## src/rtl/alu_multicycle_if.sv

```systemverilog
// Issue/result bundle between the stack CPU core and the iterative multiply/divide unit.
// The core drives the request side as master; the unit answers as slave.
interface alu_multicycle_if #(
  parameter int WIDTH = 16
);
  logic             flush;
  logic             start;
  logic [1:0]       op;
  logic [WIDTH-1:0] operand_a;
  logic [WIDTH-1:0] operand_b;
  logic             busy;
  logic             done;
  logic [WIDTH-1:0] result_low;
  logic [WIDTH-1:0] result_high;
  logic             div_by_zero;

  modport master (
    output flush, start, op, operand_a, operand_b,
    input  busy, done, result_low, result_high, div_by_zero
  );

  modport slave (
    input  flush, start, op, operand_a, operand_b,
    output busy, done, result_low, result_high, div_by_zero
  );
endinterface

```

## src/rtl/alu_multicycle.sv

```systemverilog
// Iterative multiply/divide unit: one result bit per cycle on operand magnitudes,
// with the sign fix-up folded into the last RUN cycle so it costs no extra latency.
module alu_multicycle #(
  parameter int WIDTH = 16
) (
  input logic         clk,
  input logic         reset,
  alu_multicycle_if.slave bus
);
  localparam int COUNT_BITS = $clog2(WIDTH + 1);

  typedef enum logic [1:0] {
    S_IDLE,
    S_RUN,
    S_DONE
  } state_t;

  state_t                  r_state;
  state_t                  w_stateNext;
  logic [COUNT_BITS-1:0]   r_count;
  logic [1:0]              r_op;
  logic [2*WIDTH-1:0]      r_acc;
  logic [WIDTH-1:0]        r_opB;
  logic                    r_negLow;
  logic                    r_negHigh;
  logic [WIDTH-1:0]        r_resLow;
  logic [WIDTH-1:0]        r_resHigh;
  logic                    r_dbz;

  logic                    w_accept;
  logic                    w_zeroDiv;
  logic                    w_lastStep;
  logic [WIDTH-1:0]        w_magA;
  logic [WIDTH-1:0]        w_magB;
  logic [WIDTH:0]          w_mulSum;
  logic [2*WIDTH-1:0]      w_mulNext;
  logic [WIDTH:0]          w_divShift;
  logic                    w_divFits;
  logic [WIDTH-1:0]        w_divDiff;
  logic [2*WIDTH-1:0]      w_divNext;
  logic [2*WIDTH-1:0]      w_accNext;
  logic [2*WIDTH-1:0]      w_mulSigned;
  logic [WIDTH-1:0]        w_quo;
  logic [WIDTH-1:0]        w_rem;
  logic [WIDTH-1:0]        w_resLow;
  logic [WIDTH-1:0]        w_resHigh;

  // Requests are only taken when not iterating; flush cancels any acceptance.
  always_comb begin
    w_accept   = (r_state != S_RUN) && bus.start && !bus.flush;
    w_zeroDiv  = w_accept && bus.op[1] && (bus.operand_b == '0);
    w_lastStep = (r_state == S_RUN) && (r_count == COUNT_BITS'(WIDTH - 1)) && !bus.flush;
    w_magA     = (bus.op[0] && bus.operand_a[WIDTH-1]) ? -bus.operand_a : bus.operand_a;
    w_magB     = (bus.op[0] && bus.operand_b[WIDTH-1]) ? -bus.operand_b : bus.operand_b;
  end

  always_ff @(posedge clk or posedge reset) begin
    if (reset) begin
      r_state <= S_IDLE;
    end else begin
      r_state <= w_stateNext;
    end
  end

  always_comb begin
    w_stateNext = r_state;
    unique case (r_state)
      S_IDLE, S_DONE: w_stateNext = w_accept ? (w_zeroDiv ? S_DONE : S_RUN) : S_IDLE;
      S_RUN:          if (w_lastStep) w_stateNext = S_DONE;
      default:        w_stateNext = S_IDLE;
    endcase
    if (bus.flush) begin
      w_stateNext = S_IDLE;
    end
  end

  // Accumulator: multiplier shifts out of the low half while the product grows in the
  // high half; for division the high half is the partial remainder and the low half
  // turns from dividend into quotient.
  always_comb begin
    w_mulSum    = {1'b0, r_acc[2*WIDTH-1:WIDTH]} + (r_acc[0] ? {1'b0, r_opB} : '0);
    w_mulNext   = {w_mulSum, r_acc[WIDTH-1:1]};
    w_divShift  = {r_acc[2*WIDTH-1:WIDTH], r_acc[WIDTH-1]};
    w_divFits   = w_divShift >= {1'b0, r_opB};
    w_divDiff   = w_divShift[WIDTH-1:0] - r_opB;
    w_divNext   = {(w_divFits ? w_divDiff : w_divShift[WIDTH-1:0]), r_acc[WIDTH-2:0], w_divFits};
    w_accNext   = r_op[1] ? w_divNext : w_mulNext;
    w_mulSigned = r_negLow ? -w_accNext : w_accNext;
    w_quo       = w_accNext[WIDTH-1:0];
    w_rem       = w_accNext[2*WIDTH-1:WIDTH];
    if (r_op[1]) begin
      w_resLow  = r_negLow ? -w_quo : w_quo;
      w_resHigh = r_negHigh ? -w_rem : w_rem;
    end else begin
      w_resLow  = w_mulSigned[WIDTH-1:0];
      w_resHigh = w_mulSigned[2*WIDTH-1:WIDTH];
    end
  end

  always_ff @(posedge clk or posedge reset) begin
    if (reset) begin
      r_count   <= '0;
      r_op      <= '0;
      r_acc     <= '0;
      r_opB     <= '0;
      r_negLow  <= 1'b0;
      r_negHigh <= 1'b0;
      r_resLow  <= '0;
      r_resHigh <= '0;
      r_dbz     <= 1'b0;
    end else if (!bus.flush) begin
      if (w_accept) begin
        r_op      <= bus.op;
        r_count   <= '0;
        r_negLow  <= bus.op[0] && (bus.operand_a[WIDTH-1] ^ bus.operand_b[WIDTH-1]);
        r_negHigh <= bus.op[0] && bus.op[1] && bus.operand_a[WIDTH-1];
        if (bus.op[1]) begin
          r_acc <= {{WIDTH{1'b0}}, w_magA};
          r_opB <= w_magB;
        end else begin
          r_acc <= {{WIDTH{1'b0}}, w_magB};
          r_opB <= w_magA;
        end
        if (w_zeroDiv) begin
          r_resLow  <= '1;
          r_resHigh <= bus.operand_a;
          r_dbz     <= 1'b1;
        end
      end else if (r_state == S_RUN) begin
        r_acc   <= w_accNext;
        r_count <= r_count + COUNT_BITS'(1);
        if (w_lastStep) begin
          r_resLow  <= w_resLow;
          r_resHigh <= w_resHigh;
          r_dbz     <= 1'b0;
        end
      end
    end
  end

  assign bus.busy        = (r_state == S_RUN);
  assign bus.done        = (r_state == S_DONE);
  assign bus.result_low  = r_resLow;
  assign bus.result_high = r_resHigh;
  assign bus.div_by_zero = r_dbz;
endmodule

```

## src/flat_wrapper.sv

```systemverilog
// flat-port wrapper written by rule: the top's interface ports become plain ports
module alu_multicycle_flat 
#(
  parameter int WIDTH = 16
)
  (clk, reset, bus_flush, bus_start, bus_op, bus_operand_a, bus_operand_b, bus_busy, bus_done, bus_result_low, bus_result_high, bus_div_by_zero);
  alu_multicycle_if #(.WIDTH(WIDTH)) bus_i ();
  input logic clk;
  input logic reset;
  input wire logic [$bits(bus_i.flush)-1:0] bus_flush;
  input wire logic [$bits(bus_i.start)-1:0] bus_start;
  input wire logic [$bits(bus_i.op)-1:0] bus_op;
  input wire logic [$bits(bus_i.operand_a)-1:0] bus_operand_a;
  input wire logic [$bits(bus_i.operand_b)-1:0] bus_operand_b;
  output wire logic [$bits(bus_i.busy)-1:0] bus_busy;
  output wire logic [$bits(bus_i.done)-1:0] bus_done;
  output wire logic [$bits(bus_i.result_low)-1:0] bus_result_low;
  output wire logic [$bits(bus_i.result_high)-1:0] bus_result_high;
  output wire logic [$bits(bus_i.div_by_zero)-1:0] bus_div_by_zero;
  assign bus_i.flush = bus_flush;
  assign bus_i.start = bus_start;
  assign bus_i.op = bus_op;
  assign bus_i.operand_a = bus_operand_a;
  assign bus_i.operand_b = bus_operand_b;
  assign bus_busy = bus_i.busy;
  assign bus_done = bus_i.done;
  assign bus_result_low = bus_i.result_low;
  assign bus_result_high = bus_i.result_high;
  assign bus_div_by_zero = bus_i.div_by_zero;
  alu_multicycle #(.WIDTH(WIDTH)) u_core (.clk(clk), .reset(reset), .bus(bus_i));
endmodule
```

## config.mk

```make
export PLATFORM = ihp-sg13g2
export DESIGN_NAME = alu_multicycle_flat
export DESIGN_NICKNAME = d
export VERILOG_FILES = /design/src/rtl/alu_multicycle_if.sv /design/src/rtl/alu_multicycle.sv /design/src/flat_wrapper.sv
export SDC_FILE = /design/constraint.sdc
export NUM_CORES = 1
export LEC_CHECK = 0
export BUFFER_PORTS_ARGS = -buffer_cell sg13g2_buf_2
export CORE_ASPECT_RATIO = 1.5
export CORE_UTILIZATION = 50
export CTS_CLUSTER_DIAMETER = 150
export DETAILED_ROUTE_END_ITERATION = 8
export GPL_ROUTABILITY_DRIVEN = 1
export PLACE_DENSITY = 0.68
export SLEW_MARGIN = 20
export SYNTH_ARGS = -nofsm -noshare
export SYNTH_HDL_FRONTEND = slang
export SYNTH_SLANG_ARGS = --single-unit
```

## constraint.sdc

```tcl
create_clock -name clk -period 2.79 [get_ports clk]
set_clock_uncertainty 0.15 [all_clocks]
set_input_delay 0.1395 -clock clk [delete_from_list [all_inputs] [get_ports clk]]
set_output_delay 0.1395 -clock clk [all_outputs]
set_load 0.05 [all_outputs]
```

# Word-level counts from Yosys, hierarchy flattened
# Index checks and enable logic that the tools add are counted.
# word_totals
word_cells	80
mem_bits_ro	0
n_memories	0
ff_bits	92
ramBits	0
latchBits	0
# classes
muxes	33
n_eq_ne	6
add_sub_neg	8
mul	0
shifts	0
bitwise_logic	2
div_mod_pow	0
n_reduce_logical	20
magnitude_cmp	1
# ops
op	n
$mux 16	18
$mux 32	4
$neg 16->16	4
$neg 32->32	1
$add 16x17->17	1
$ge 17x16->1	1
$logic_not 16->1	1
$sub 16x16->16	1
$logic_and 1x1->1	11
$mux 5	2
$mux 2	4
$add 5x1->5 const B	1
$eq 5x4->1 const B	1
$mux 1	4
$pmux 2 s2	1
$reduce_and 2->1	2
$reduce_and 4->1	1
$reduce_bool 2->1	2
$ne 3x2->1 const B	1
$eq 2x1->1 const B	1
$eq 2x2->1 const B	1
$logic_not 2->1	1
$ne 2x1->1 const B	1
$ne 2x2->1 const B	1
other kinds (4)	4

# Depth between registers and ports, before layout
# Gate-level depths: netlist of the first run.
# depth
word_depth	9
depth_mapped	18
mapped_depth_nobuf	13

# Least setup slack after synthesis of the first run
# No wires, ideal clock.
# synth_timing
path_type	register to register
startpoint	register u_core.r_opB[1]
endpoint	register u_core.r_resHigh[14], in the netlist u_core.bus.result_high[14]
setup_time_ps	128
arrival_ps	2175
required_time_ps	2512
path_stages_with_launch	18
period_less_slack_ps	2453
path_slack_ps	337
path_cell_list	dfrbpq_1 -> buf_16 -> nand2b_2 -> a221oi_1 -> buf_4 -> o21ai_1 -> a21o_2 -> a21o_1 -> buf_4 -> a221oi_1 -> xnor2_1 -> mux2_2 -> buf_4 -> nand4_1 -> nor3_2 -> a21oi_2 -> xor2_1 -> o21ai_1
# synth_between
elab_chain_cells	9
elab_cells_between_ends	14
# synth_rtl
item	line	source
start: declaration	alu_multicycle.sv:23	logic [WIDTH-1:0] r_opB;
start signal: assignment	alu_multicycle.sv:119	r_opB <= w_magB;
start signal: assignment	alu_multicycle.sv:122	r_opB <= w_magA;
$mux 16 (tied with other cells)	alu_multicycle.sv:81	w_mulSum = {1'b0, r_acc[2*WIDTH-1:WIDTH]} + (r_acc[0] ? {1'b0, r_opB} : '0);
$add 16x17->17 / $mux 16 (equally long branches)	alu_multicycle.sv:81, alu_multicycle.sv:86	
$mux 32 *	alu_multicycle.sv:87	w_accNext = r_op[1] ? w_divNext : w_mulNext;
$neg 32->32 / $neg 16->16 (equally long branches)	alu_multicycle.sv:88, alu_multicycle.sv:93	
$mux 32 / $mux 16 (equally long branches)	alu_multicycle.sv:88, alu_multicycle.sv:93	
$mux 16 *	alu_multicycle.sv:91	if (r_op[1]) begin
$mux 16 *	alu_multicycle.sv:132	if (w_lastStep) begin
$mux 16 *	alu_multicycle.sv:129	end else if (r_state == S_RUN) begin
$mux 16 *	alu_multicycle.sv:112	if (w_accept) begin
end signal: assignment	alu_multicycle.sv:126	r_resHigh <= bus.operand_a;
end signal: assignment	alu_multicycle.sv:134	r_resHigh <= w_resHigh;
end: declaration	alu_multicycle.sv:27	logic [WIDTH-1:0] r_resHigh;
# Every way passes the cells marked *; elsewhere a longest branch is shown, timed or not. The select of a mux whose other input is x is not followed.
# A chain may end at the register's enable or synchronous reset.

# Worst setup path in the final report of the first run
# layout_timing
startpoint	register u_core.r_opB[1]
endpoint	register u_core.r_resHigh[7], in the netlist u_core.bus.result_high[7]
# Same word-level chain as after synthesis.

==> results.py, run 1 <==
metrics = {
    "routing": {
        "route.antenna.remaining_nets": 0,
        "wl_um": 39500,
        "drt-metal2-wl_um": 20600,
        "drt-initial-drc-count": 901,
        "remaining_drc_errors": 0,
        "vias": 9569,
        "metal3_routed_wirelength_um": 15200,
        "routed-wl-metal4_um": 3660,
        "routedWlPerCell_um": 28.2,
        "first_pass_iters": 5,
        "post_drt_via_cell_ratio": 6.84,
    },
    "grt": {
        "total_track_usage_pct": 11.3,
        "first_global_vias": 8737,
        "largest_net_degree_at_the_start_of_global_routing": 17,
        "grt_antenna_before_repair": 0,
        "grt_first_pass_wirelength_um": 60400,
        "grt_overflow": 0,
    },
    "worst_hold_path": {
        "min-delay-path-class": "primary input to flip-flop",
        "worstHoldPathCells": 3,
    },
    "timing": {
        "worstMarginPinSlew_ns": 0.471,
        "hold_violations": 0,
        "final.min_clock_period_ns": 2.66,
        "achievable-frequency_mhz": 376,
        "layout_setup_ws_ns": 0.128,
        "unrepaired_setup_endpoints_after_global_routing": "yes",
        "fanout_violations": 1,
        "finalSetupViolations": 0,
        "min_period_over_period_pct": 95.4,
        "finalHoldWorstSlack_ns": 0.00819,
        "relSlewSlack_pct": 81.2,
        "final-max-slew-violation-count": 0,
    },
    "cts": {
        "tritoncts_buffers": 17,
        "cts_tree": "built",
        "clk-insertion-delay-late_ns": 0.30,
        "clkTransAtPathRegs_ns": 0.03,
        "ctsRootBufferMaster": "buf_8",
        "htree_levels": 4,
        "clock_sink_count": 91,
        "number_of_buffers_on_the_longest_clock_path": 2,
    },
    "synth": {
        "area_contributors_post_synth": "dfrbpq_1, o21ai_1, nand2_1",
        "yosysTopAreaCell": "dfrbpq_1",
        "mappedNetlistArea_um2": 16200,
        "total_of_flip_flops_plus_latches_after_synthesis": 91,
        "syn_inst": 1233,
        "yosys_warnings": 1,
        "ys_seq_area_share_pct": 27.6,
        "synth_largest_type_area_fraction_pct": 27.6,
        "netlist-cell-type-count": 42,
        "mean_cell_area_of_the_mapped_netlist_um2": 13.1,
        "postSynthNetCount": 1271,
    },
    "run": {
        "timing.max_cap.violations": 0,
    },
    "power": {
        "cell_internal_pwr_mw": 3.95,
        "comb_power_share_pct": 44.1,
        "p_leak_nw": 945,
        "power.density_nw_per_um2": 343,
        "max_vdd_drop_mv": 7.74,
        "pwr-share-seq_pct": 35.0,
        "power_switching_share_pct": 35.7,
        "power.switching_mw": 2.19,
        "post-layout-total-power_mw": 6.14,
        "p_clk_share_pct": 20.9,
    },
    "worst_setup_path": {
        "r2r.worst_path.cells": 16,
        "crit_path_start_kind": "flip-flop",
        "delay_of_the_slowest_cell_on_the_worst_path_ns": 0.24,
        "worst_ep_required_time_ns": 2.82,
        "worst_ep_arrival_time_ns": 2.70,
        "slowest_stage": "dfrbpq_1",
        "instance_count_on_the_critical_path": 16,
        "criticalPathCategory": "flip-flop to flip-flop",
        "timing.critical_path.max_delay_family": "compound AO/OA/AOI/OAI gates",
        "path_cells": "nand2b_2, a221oi_1, o21ai_1, a21o_2, a21o_1, buf_2, a221oi_1, buf_2, nand3b_1, buf_4, nor3_1, a21oi_2, o21ai_1, xnor2_1, a21oi_1, a21o_1",
        "cp.buffers_inverters": 3,
        "worst-path-max-fanout": 8,
        "timing.critical_path.to_type": "flip-flop",
    },
    "placed_design": {
        "globalplace.congestion": 0.559,
        "dp.final_hpwl_um": 32000,
        "preCtsSetupSlack_ns": 0.0326,
        "placement.io_buffers": 72,
        "dpl.cell_count": 1342,
    },
    "final_layout": {
        "most_used_cells_in_the_layout_excluding_fill_and_tap_cells": "buf_1, nand2_1, o21ai_1, nor2_1, dfrbpq_1",
        "synthToLayoutAreaGrowth_pct": 10.7,
        "antenna-diode-count": 0,
        "final_util_pct": 56.8,
        "most_common_cell_after_layout_fill_and_taps_aside": "buf_1",
        "share_of_layout_cells_above_drive_strength_1_pct": 9.86,
        "fin_nets": 1435,
        "instances_no_fill": 1400,
    },
    "floorplanning": {
        "floorplan.tapcells": 0,
        "boundary_pins": 73,
        "die_width_um": 182,
        "row_count": 57,
        "fp.dieArea_um2": 46400,
        "core_region_area_um2": 31500,
        "initial_utilization_pct": 51.3,
        "fp.dieH_um": 255,
    },
    "status": {
        "result_of_the_run": "finished, violations left",
        "violations_in_the_final_reports": "max-fanout violations",
    },
}
==> repair_timing <==
action                                  in CTS  in global routing
gates resized for setup                      0                  9
endpoints found under the hold margin       16                  0
hold buffers                                18                  0
setup buffers                                0                 18
endpoints found under the setup margin       0                 16
==> final cells by class <==
cell class                      instances  area, µm²
Timing Repair Buffer                  262       2290
Sequential cell                        91       4460
Clock inverter                          5       27.2
Fill cell                            1802      13600
Inverter                               55        301
Clock buffer                           17        749
Multi-Input combinational cell        970      10100
==> sequential cells by signal, summed over array words and instances (netlist names) <==
| register | cells |
|---|---|
| u_core.bus.div_by_zero | 1 |
| u_core.bus.result_high | 16 |
| u_core.bus.result_low | 16 |
| u_core.r_acc | 32 |
| u_core.r_count | 5 |
| u_core.r_negHigh | 1 |
| u_core.r_negLow | 1 |
| u_core.r_op | 1 |
| u_core.r_opB | 16 |
| u_core.r_state | 2 |
==> final timing paths <==
kind / slack [ns] / endpoint / from
max: 0.13 / u_core.bus.result_high[7] / u_core.r_opB[1]
min: 0.008 / u_core.bus.result_high[8] / bus_operand_a[8]
max reg2reg: 0.13 / u_core.bus.result_high[7] / u_core.r_opB[1]
min reg2reg: 0.14 / u_core.bus.div_by_zero / u_core.bus.div_by_zero
max in group asynchronous: 1.56 / u_core.bus.result_low[13] / reset
min in group asynchronous: 0.10 / u_core.r_acc[10] / reset
==> per-stage QoR <==
stage / TNS (ns) / cell area, µm²
after floorplan: 0 / 16200
after global placement: 0 / 16600
after detailed placement: 0 / 16600
after CTS: 0 / 17700
after global routing: -0.0484 / 17900
final: 0 / 17900
==> worst register-to-register path: stages (launching register included) <==
cell      delay [ns]
dfrbpq_1        0.24
nand2b_2        0.14
a221oi_1        0.20
o21ai_1         0.13
a21o_2          0.18
a21o_1          0.15
buf_2           0.13
a221oi_1        0.15
buf_2           0.13
nand3b_1        0.08
buf_4           0.12
nor3_1          0.06
a21oi_2         0.17
o21ai_1         0.12
xnor2_1         0.15
a21oi_1         0.12
a21o_1          0.13
==> metal layers <==
| layer | vias up | global-route usage, % | share of wire [%] |
|---|---|---|---|
| Metal5 | - | 0 | 0.010 |
| Metal2 | 4431 | 31.9 | 52 |
| Metal4 | 2 | 0.783 | 9.3 |
| Metal3 | 471 | 14.7 | 39 |
| Metal1 | 4665 | - | - |
==> cell families (layout without fill, tap and decap cells) <==
family                 count (synthesis)  after routing  synth area share [%]
XOR/XNOR                              90             90                  8.08
buffers and inverters                172            339                  10.3
multiplexers                          54             54                  6.09
AO/OA/AOI/OAI                        315            315                  20.0
AND/OR/NAND/NOR                      511            511                  28.0
flip-flops                            91             91                  27.6
==> synth_stat cells <==
cell      count
nand2_2       1
xor2_1       36
a21oi_2       3
dfrbpq_1     91
nand2b_2      2
buf_1        74
or2_1        18
nor2b_1      32
buf_2        12
nor4_1       17
and2_1       32
a22oi_1      48
a21oi_1      81
a221oi_1     29
or2_2         2
mux2_2        3
nand2b_1     24
and4_1        6
mux2_1       51
nor3_2        6
nand2_1     146
a21o_2        1
inv_1        54
buf_4        14
xnor2_1      54
nand3b_1      9
nor3_1       40
nor2_1       95
nor2b_2       3
nand4_1      17
nand3_1      36
or4_1         7
a21o_1       30
o21ai_1     123
and3_1        7
or3_1         6
buf_16        5
nor4_2        2
inv_2         1
or4_2         2
buf_8        12
or3_2         1
==> power groups by stage <==
stage | registers, mW | clock network [mW] | logic, mW
6_report | 2.15 | 1.28 | 2.70
5_1_grt | 2.17 | 1.35 | 2.96
4_1_cts | 2.14 | 1.29 | 2.57
3_5_place_dp | 2.16 | 0 | 2.53
3_3_place_gp | 2.15 | 0 | 2.52
2_1_floorplan | 2.07 | 0 | 2.12
Power figures use the tool's default switching activity.
==> inputs of run 2 (changes only) <==
--- a/config.mk
+++ b/config.mk
@@ -6,12 +6,14 @@
 export NUM_CORES = 1
 export LEC_CHECK = 0
 export BUFFER_PORTS_ARGS = -buffer_cell sg13g2_buf_2
+export CELL_PAD_IN_SITES_DETAIL_PLACEMENT = 1
+export CELL_PAD_IN_SITES_GLOBAL_PLACEMENT = 2
 export CORE_ASPECT_RATIO = 1.5
-export CORE_UTILIZATION = 50
+export CORE_UTILIZATION = 40
 export CTS_CLUSTER_DIAMETER = 150
 export DETAILED_ROUTE_END_ITERATION = 8
 export GPL_ROUTABILITY_DRIVEN = 1
-export PLACE_DENSITY = 0.68
+export PLACE_DENSITY_LB_ADDON = 0.1
 export SLEW_MARGIN = 20
 export SYNTH_ARGS = -nofsm -noshare
 export SYNTH_HDL_FRONTEND = slang
==> run 2 against run 1 <==
  * Power increased by 3.7%
  * Count of clock-buffer cells in the layout unchanged
  * Critical path depth unchanged
  * Critical endpoint is now u_core.bus.result_high[9]
  * The flow still finishes with violations (max-fanout violations)
  * Highest routed layer unchanged
  * Sequential cell count unchanged
  * Critical path type unchanged
  * Largest cell class unchanged
  * Largest power group unchanged
==> results.py, run 2 (synthesis results as in run 1) <==
metrics = {
    "status": {
        "result_of_the_run": "finished, violations left",
        "violations_in_the_final_reports": "max-fanout violations",
    },
    "grt": {
        "metal4_usage_pct": 0.0613,
        "grt_use_metal3_pct": 14.8,
        "grt_antenna_before_repair": 0,
        "global_routing_metal2_resource_utilization_pct": 30.5,
        "grt_overflow": 0,
        "grt-busiest-layer": "Metal2",
        "grt_first_pass_wirelength_um": 69800,
        "total_track_usage_pct": 11.0,
        "first_global_vias": 9684,
        "largest_net_degree_at_the_start_of_global_routing": 17,
    },
    "worst_setup_path": {
        "cp.buffers_inverters": 3,
        "path_common_cell": "o21ai_1",
        "timing.critical_path.to_type": "flip-flop",
        "crit_path_start_kind": "flip-flop",
        "instance_count_on_the_critical_path": 16,
        "timing.critical_path.max_delay_family": "compound AO/OA/AOI/OAI gates",
        "worst_ep_required_time_ns": 2.81,
        "criticalPathCategory": "flip-flop to flip-flop",
        "slowest_stage": "a221oi_1",
        "r2r.worst_path.cells": 16,
        "worst_ep_arrival_time_ns": 2.66,
        "worst-path-max-fanout": 7,
        "path_cells": "nand2b_2, a221oi_1, o21ai_1, a21o_2, a21o_1, buf_2, buf_2, a221oi_1, nand3b_1, buf_4, nor3_1, a21oi_2, nand2b_1, o21ai_1, xor2_1, o21ai_1",
        "delay_of_the_slowest_cell_on_the_worst_path_ns": 0.22,
    },
    "power": {
        "comb_power_share_pct": 46.1,
        "max_vdd_drop_mv": 6.09,
        "p_leak_nw": 1290,
        "post-layout-total-power_mw": 6.37,
        "cell_internal_pwr_mw": 4.02,
        "power.density_nw_per_um2": 348,
        "p_clk_share_pct": 20.3,
        "pwr-share-seq_pct": 33.6,
        "power_switching_share_pct": 36.9,
        "power.switching_mw": 2.35,
    },
    "final_layout": {
        "share_of_layout_cells_above_drive_strength_1_pct": 11.8,
        "largest_reg_flops": 32,
        "antenna-diode-count": 0,
        "regMostFlops": "u_core.r_acc",
        "most_common_cell_after_layout_fill_and_taps_aside": "buf_1",
        "instances_no_fill": 1437,
        "synthToLayoutAreaGrowth_pct": 13.0,
        "fin_nets": 1472,
        "most_used_cells_in_the_layout_excluding_fill_and_tap_cells": "buf_1, nand2_1, o21ai_1, buf_2, nor2_1",
    },
    "cts": {
        "clock_sink_count": 91,
        "tritoncts_buffers": 17,
        "htree_levels": 4,
        "clk-insertion-delay-late_ns": 0.30,
        "ctsRootBufferMaster": "buf_8",
        "number_of_buffers_on_the_longest_clock_path": 2,
        "cts_tree": "built",
        "clkTransAtPathRegs_ns": 0.03,
    },
    "timing": {
        "achievable-frequency_mhz": 379,
        "final-max-slew-violation-count": 0,
        "finalSetupViolations": 0,
        "relSlewSlack_pct": 85.0,
        "layout_setup_ws_ns": 0.149,
        "final.min_clock_period_ns": 2.64,
        "min_period_over_period_pct": 94.6,
        "worstMarginPinSlew_ns": 0.377,
        "setup_tns_ns": 0,
        "fanout_violations": 1,
        "hold_violations": 0,
    },
    "floorplanning": {
        "fp.dieArea_um2": 56000,
        "initial_utilization_pct": 40.8,
        "die_width_um": 199,
        "boundary_pins": 73,
        "core_region_area_um2": 39600,
        "fp.dieH_um": 281,
        "row_count": 64,
        "floorplan.tapcells": 0,
    },
    "run": {
        "timing.max_cap.violations": 0,
    },
    "placed_design": {
        "preCtsSetupSlack_ns": 0.0467,
        "placement.io_buffers": 72,
        "dpl.cell_count": 1376,
        "dp.final_hpwl_um": 38700,
        "globalplace.congestion": 0.542,
    },
    "routing": {
        "drt-initial-drc-count": 597,
        "vias": 9571,
        "wl_um": 46900,
        "route.antenna.remaining_nets": 0,
        "first_pass_iters": 4,
        "post_drt_via_cell_ratio": 6.66,
        "remaining_drc_errors": 0,
        "routedWlPerCell_um": 32.6,
    },
    "worst_hold_path": {
        "min-delay-path-class": "primary input to async pin",
    },
}
run 2: changes by cell type in the layout (fill, tap and decap cells not counted), moves of 2 or more:
cell / previous run / this run
nor4_1: 16 / 13
buf_4: 4 / 6
buf_2: 81 / 103
nor4_2: 3 / 6
a21o_1: 30 / 28
a21o_2: 1 / 3
buf_1: 156 / 169
run 2: cell type report:
class | count | area, µm²
fill | 2930 | 21300
multi-input combinational | 970 | 10100
sequential | 91 | 4460
timing repair buffer | 299 | 2610
clock buffer | 17 | 749
inverter | 55 | 301
clock inverter | 5 | 27.2
run 2: layer usage:
metal	part of all wire, %	vias up	wire (µm)
Metal1	-	4748	-
Metal2	59	4651	27600
Metal4	2.9	2	1350
Metal5	0.077	-	36
Metal3	38	170	17900
run 2: timing repair:
| action | CTS | global route |
|---|---|---|
| hold buffers | 18 | 0 |
| setup buffers | 0 | 21 |
| resized for setup | 0 | 23 |
| endpoints found under the hold margin | 17 | 0 |
| endpoints found under the setup margin | 0 | 14 |
run 2: worst paths after layout:
path	start	end	slack, ns
min reg2reg	u_core.bus.result_low[1]	u_core.bus.result_low[1]	0.14
max	u_core.r_opB[1]	u_core.bus.result_high[9]	0.15
max reg2reg	u_core.r_opB[1]	u_core.bus.result_high[9]	0.15
min in group clk	bus_operand_b[0]	u_core.r_opB[0]	0.04
max in group asynchronous	reset	u_core.r_acc[25]	1.71
min	reset	u_core.bus.result_low[3]	0.04
run 2: worst register-to-register path, delay by kind of cell, from the launching register on:
family	cells	stage delay, ns
AND/OR/NAND/NOR	4	0.46
buffers and inverters	3	0.33
flip-flops	1	0.21
XOR/XNOR	1	0.11
AO/OA/AOI/OAI	8	1.25
run 2: metrics by stage:
step	cell area, µm²	hold WS (ns)	util (%)
finish	18300	0.0359	46.2
global route	18300	0.0220	46.2
CTS	18000	0.00676	45.5
detailed placement	16900	0.139	42.8
global placement	16900	0.133	42.8
floorplan	16200	0.0422	-
run 2: power groups by stage:
stage               Clock [mW]  Sequential [mW]  Combinational (mW)
floorplan                    0             2.07                2.12
global placement             0             2.15                2.77
detailed placement           0             2.15                2.78
CTS                       1.31             2.14                2.82
global route              1.36             2.17                3.21
finish                    1.29             2.14                2.93
==> inputs of run 3 (changes only) <==
==> constraint.sdc (replaced) <==
create_clock -name clk -period 2.7 [get_ports clk]
set_clock_uncertainty 0.15 [all_clocks]
set_input_delay 0.135 -clock clk [delete_from_list [all_inputs] [get_ports clk]]
set_output_delay 0.135 -clock clk [all_outputs]
set_load 0.05 [all_outputs]
==> run 3 against run 2 <==
  * The flow still finishes with violations (max-fanout violations)
  * Global-route usage up 0.16 points
  * Core utilization up 0.81 points
  * Count of clock-buffer cells in the layout unchanged
  * Critical path depth up 1
  * Die area unchanged
  * Non-clock buffer count up 31
  * Critical endpoint is now u_core.bus.result_high[15]
  * Largest power group unchanged
==> results.py, run 3 (synthesis results as in run 1) <==
metrics = {
    "status": {
        "violations_in_the_final_reports": "max-fanout violations",
        "result_of_the_run": "finished, violations left",
    },
    "worst_setup_path": {
        "worst_ep_required_time_ns": 2.74,
        "worst_ep_arrival_time_ns": 2.58,
        "worst-path-max-fanout": 5,
        "slowest_stage": "dfrbpq_1",
        "timing.critical_path.to_type": "flip-flop",
        "path_common_cell": "a221oi_1",
        "criticalPathCategory": "flip-flop to flip-flop",
        "delay_of_the_slowest_cell_on_the_worst_path_ns": 0.23,
        "path_cells": "a22oi_1, o21ai_1, a21o_1, buf_1, a221oi_1, buf_2, nand2_1, a221oi_1, buf_2, buf_1, o21ai_1, a22oi_1, or2_1, nand3_1, and4_1, a221oi_1, and2_1",
        "crit_path_start_kind": "flip-flop",
    },
    "run": {
        "timing.max_cap.violations": 0,
    },
    "routing": {
        "route.antenna.remaining_nets": 0,
        "routedWlPerCell_um": 32.0,
        "remaining_drc_errors": 0,
        "vias": 9627,
        "drt-initial-drc-count": 805,
        "post_drt_via_cell_ratio": 6.56,
        "first_pass_iters": 4,
        "wl_um": 47000,
    },
    "grt": {
        "first_global_vias": 9714,
        "grt_first_pass_wirelength_um": 70500,
        "largest_net_degree_at_the_start_of_global_routing": 17,
        "grt_antenna_before_repair": 0,
        "grt_overflow": 0,
        "total_track_usage_pct": 11.1,
    },
    "timing": {
        "final.min_clock_period_ns": 2.55,
        "finalSetupViolations": 0,
        "hold_violations": 0,
        "min_period_over_period_pct": 94.3,
        "layout_setup_ws_ns": 0.155,
        "achievable-frequency_mhz": 393,
        "relSlewSlack_pct": 79.4,
        "fanout_violations": 1,
        "final-max-slew-violation-count": 0,
        "unrepaired_setup_endpoints_after_global_routing": "yes",
        "worstMarginPinSlew_ns": 0.517,
    },
    "final_layout": {
        "largest_reg_flops": 32,
        "most_common_cell_after_layout_fill_and_taps_aside": "buf_1",
        "fin_nets": 1503,
        "share_of_layout_cells_above_drive_strength_1_pct": 12.5,
        "regMostFlops": "u_core.r_acc",
        "antenna-diode-count": 0,
        "most_used_cells_in_the_layout_excluding_fill_and_tap_cells": "buf_1, nand2_1, o21ai_1, buf_2, nor2_1",
        "synthToLayoutAreaGrowth_pct": 15.0,
    },
    "placed_design": {
        "globalplace.congestion": 0.533,
        "placement.io_buffers": 72,
        "dp.final_hpwl_um": 39100,
        "preCtsSetupSlack_ns": 0.0779,
    },
    "floorplanning": {
        "fp.dieH_um": 281,
        "row_count": 64,
        "die_width_um": 199,
        "fp.dieArea_um2": 56000,
        "core_region_area_um2": 39600,
        "boundary_pins": 73,
        "floorplan.tapcells": 0,
        "initial_utilization_pct": 40.8,
    },
    "worst_hold_path": {
        "min-delay-path-class": "primary input to flip-flop",
    },
    "cts": {
        "htree_levels": 4,
        "clock_sink_count": 91,
        "clk-insertion-delay-late_ns": 0.31,
        "clkTransAtPathRegs_ns": 0.03,
        "number_of_buffers_on_the_longest_clock_path": 2,
        "ctsRootBufferMaster": "buf_8",
        "cts_tree": "built",
        "tritoncts_buffers": 17,
    },
    "power": {
        "post-layout-total-power_mw": 6.69,
        "max_vdd_drop_mv": 9.37,
        "p_leak_nw": 1270,
        "power.density_nw_per_um2": 360,
    },
}
-- run 3: critical path: cells and delay by family, from the launching register on --
| family | cells | cell delay [ns] |
|---|---|---|
| DFF | 1 | 0.23 |
| and+or+nand+nor | 5 | 0.55 |
| AOI/OAI and AO/OA | 8 | 1.06 |
| buffers and inverters | 4 | 0.46 |
-- run 3: per-layer routing --
metal   up-vias  wire [µm]  global-route usage [%]
Metal1     4798          -                       -
Metal2     4563      26900                    30.9
Metal3      266      17500                    14.5
Metal4        0       2690                   0.683
Metal5        -          0                       0
-- run 3: stage by stage --
step / utilization, % / instance area (µm²) / instances / TNS (ns) / hold slack, ns
6_report: 47.0 / 18600 / 1468 / 0 / 0.0304
5_1_grt: 47.0 / 18600 / 1468 / -0.0875 / 0.0191
4_1_cts: 46.1 / 18300 / 1442 / 0 / 0.00594
3_5_place_dp: 43.3 / 17200 / 1400 / 0 / 0.134
3_3_place_gp: 43.3 / 17200 / 1400 / 0 / 0.131
2_1_floorplan: - / 16200 / 1233 / 0 / 0.0377
-- run 3: path summary, 6_finish.rpt --
kind                                         from                         end  slack, ns  cells after the start
setup reg to reg                 u_core.r_acc[17]  u_core.bus.result_high[15]       0.15                     17
min in group asynchronous                   reset  u_core.bus.result_high[15]       0.14                      2
max in group asynchronous                   reset             u_core.r_opB[3]       1.58                      5
hold / removal                          bus_op[1]             u_core.r_opB[8]       0.03                      3
hold reg to reg            u_core.bus.div_by_zero      u_core.bus.div_by_zero       0.14                      2
setup / recovery                 u_core.r_acc[17]  u_core.bus.result_high[15]       0.15                     17
-- run 3: where the power goes --
group / internal, mW / switching [mW] / total, mW
sequential: 2.06 / 0.160 / 2.22
clock: 0.893 / 0.443 / 1.34
combinational: 1.28 / 1.85 / 3.13
total: 4.24 / 2.45 / 6.69
-- run 3: layout make-up --
type	instances	area, µm²
Sequential cell	91	4470
Timing Repair Buffer	330	2940
Fill cell	2937	21000
Multi-Input combinational cell	970	10100
Inverter	55	303
Clock buffer	17	749
Clock inverter	5	27.2
-- run 3: what timing repair did --
item                                    CTS  global route
endpoints found under the setup margin    0            16
hold buffers                             20             0
resized for setup                         0            32
setup buffers                             0            26
endpoints found under the hold margin    19             0
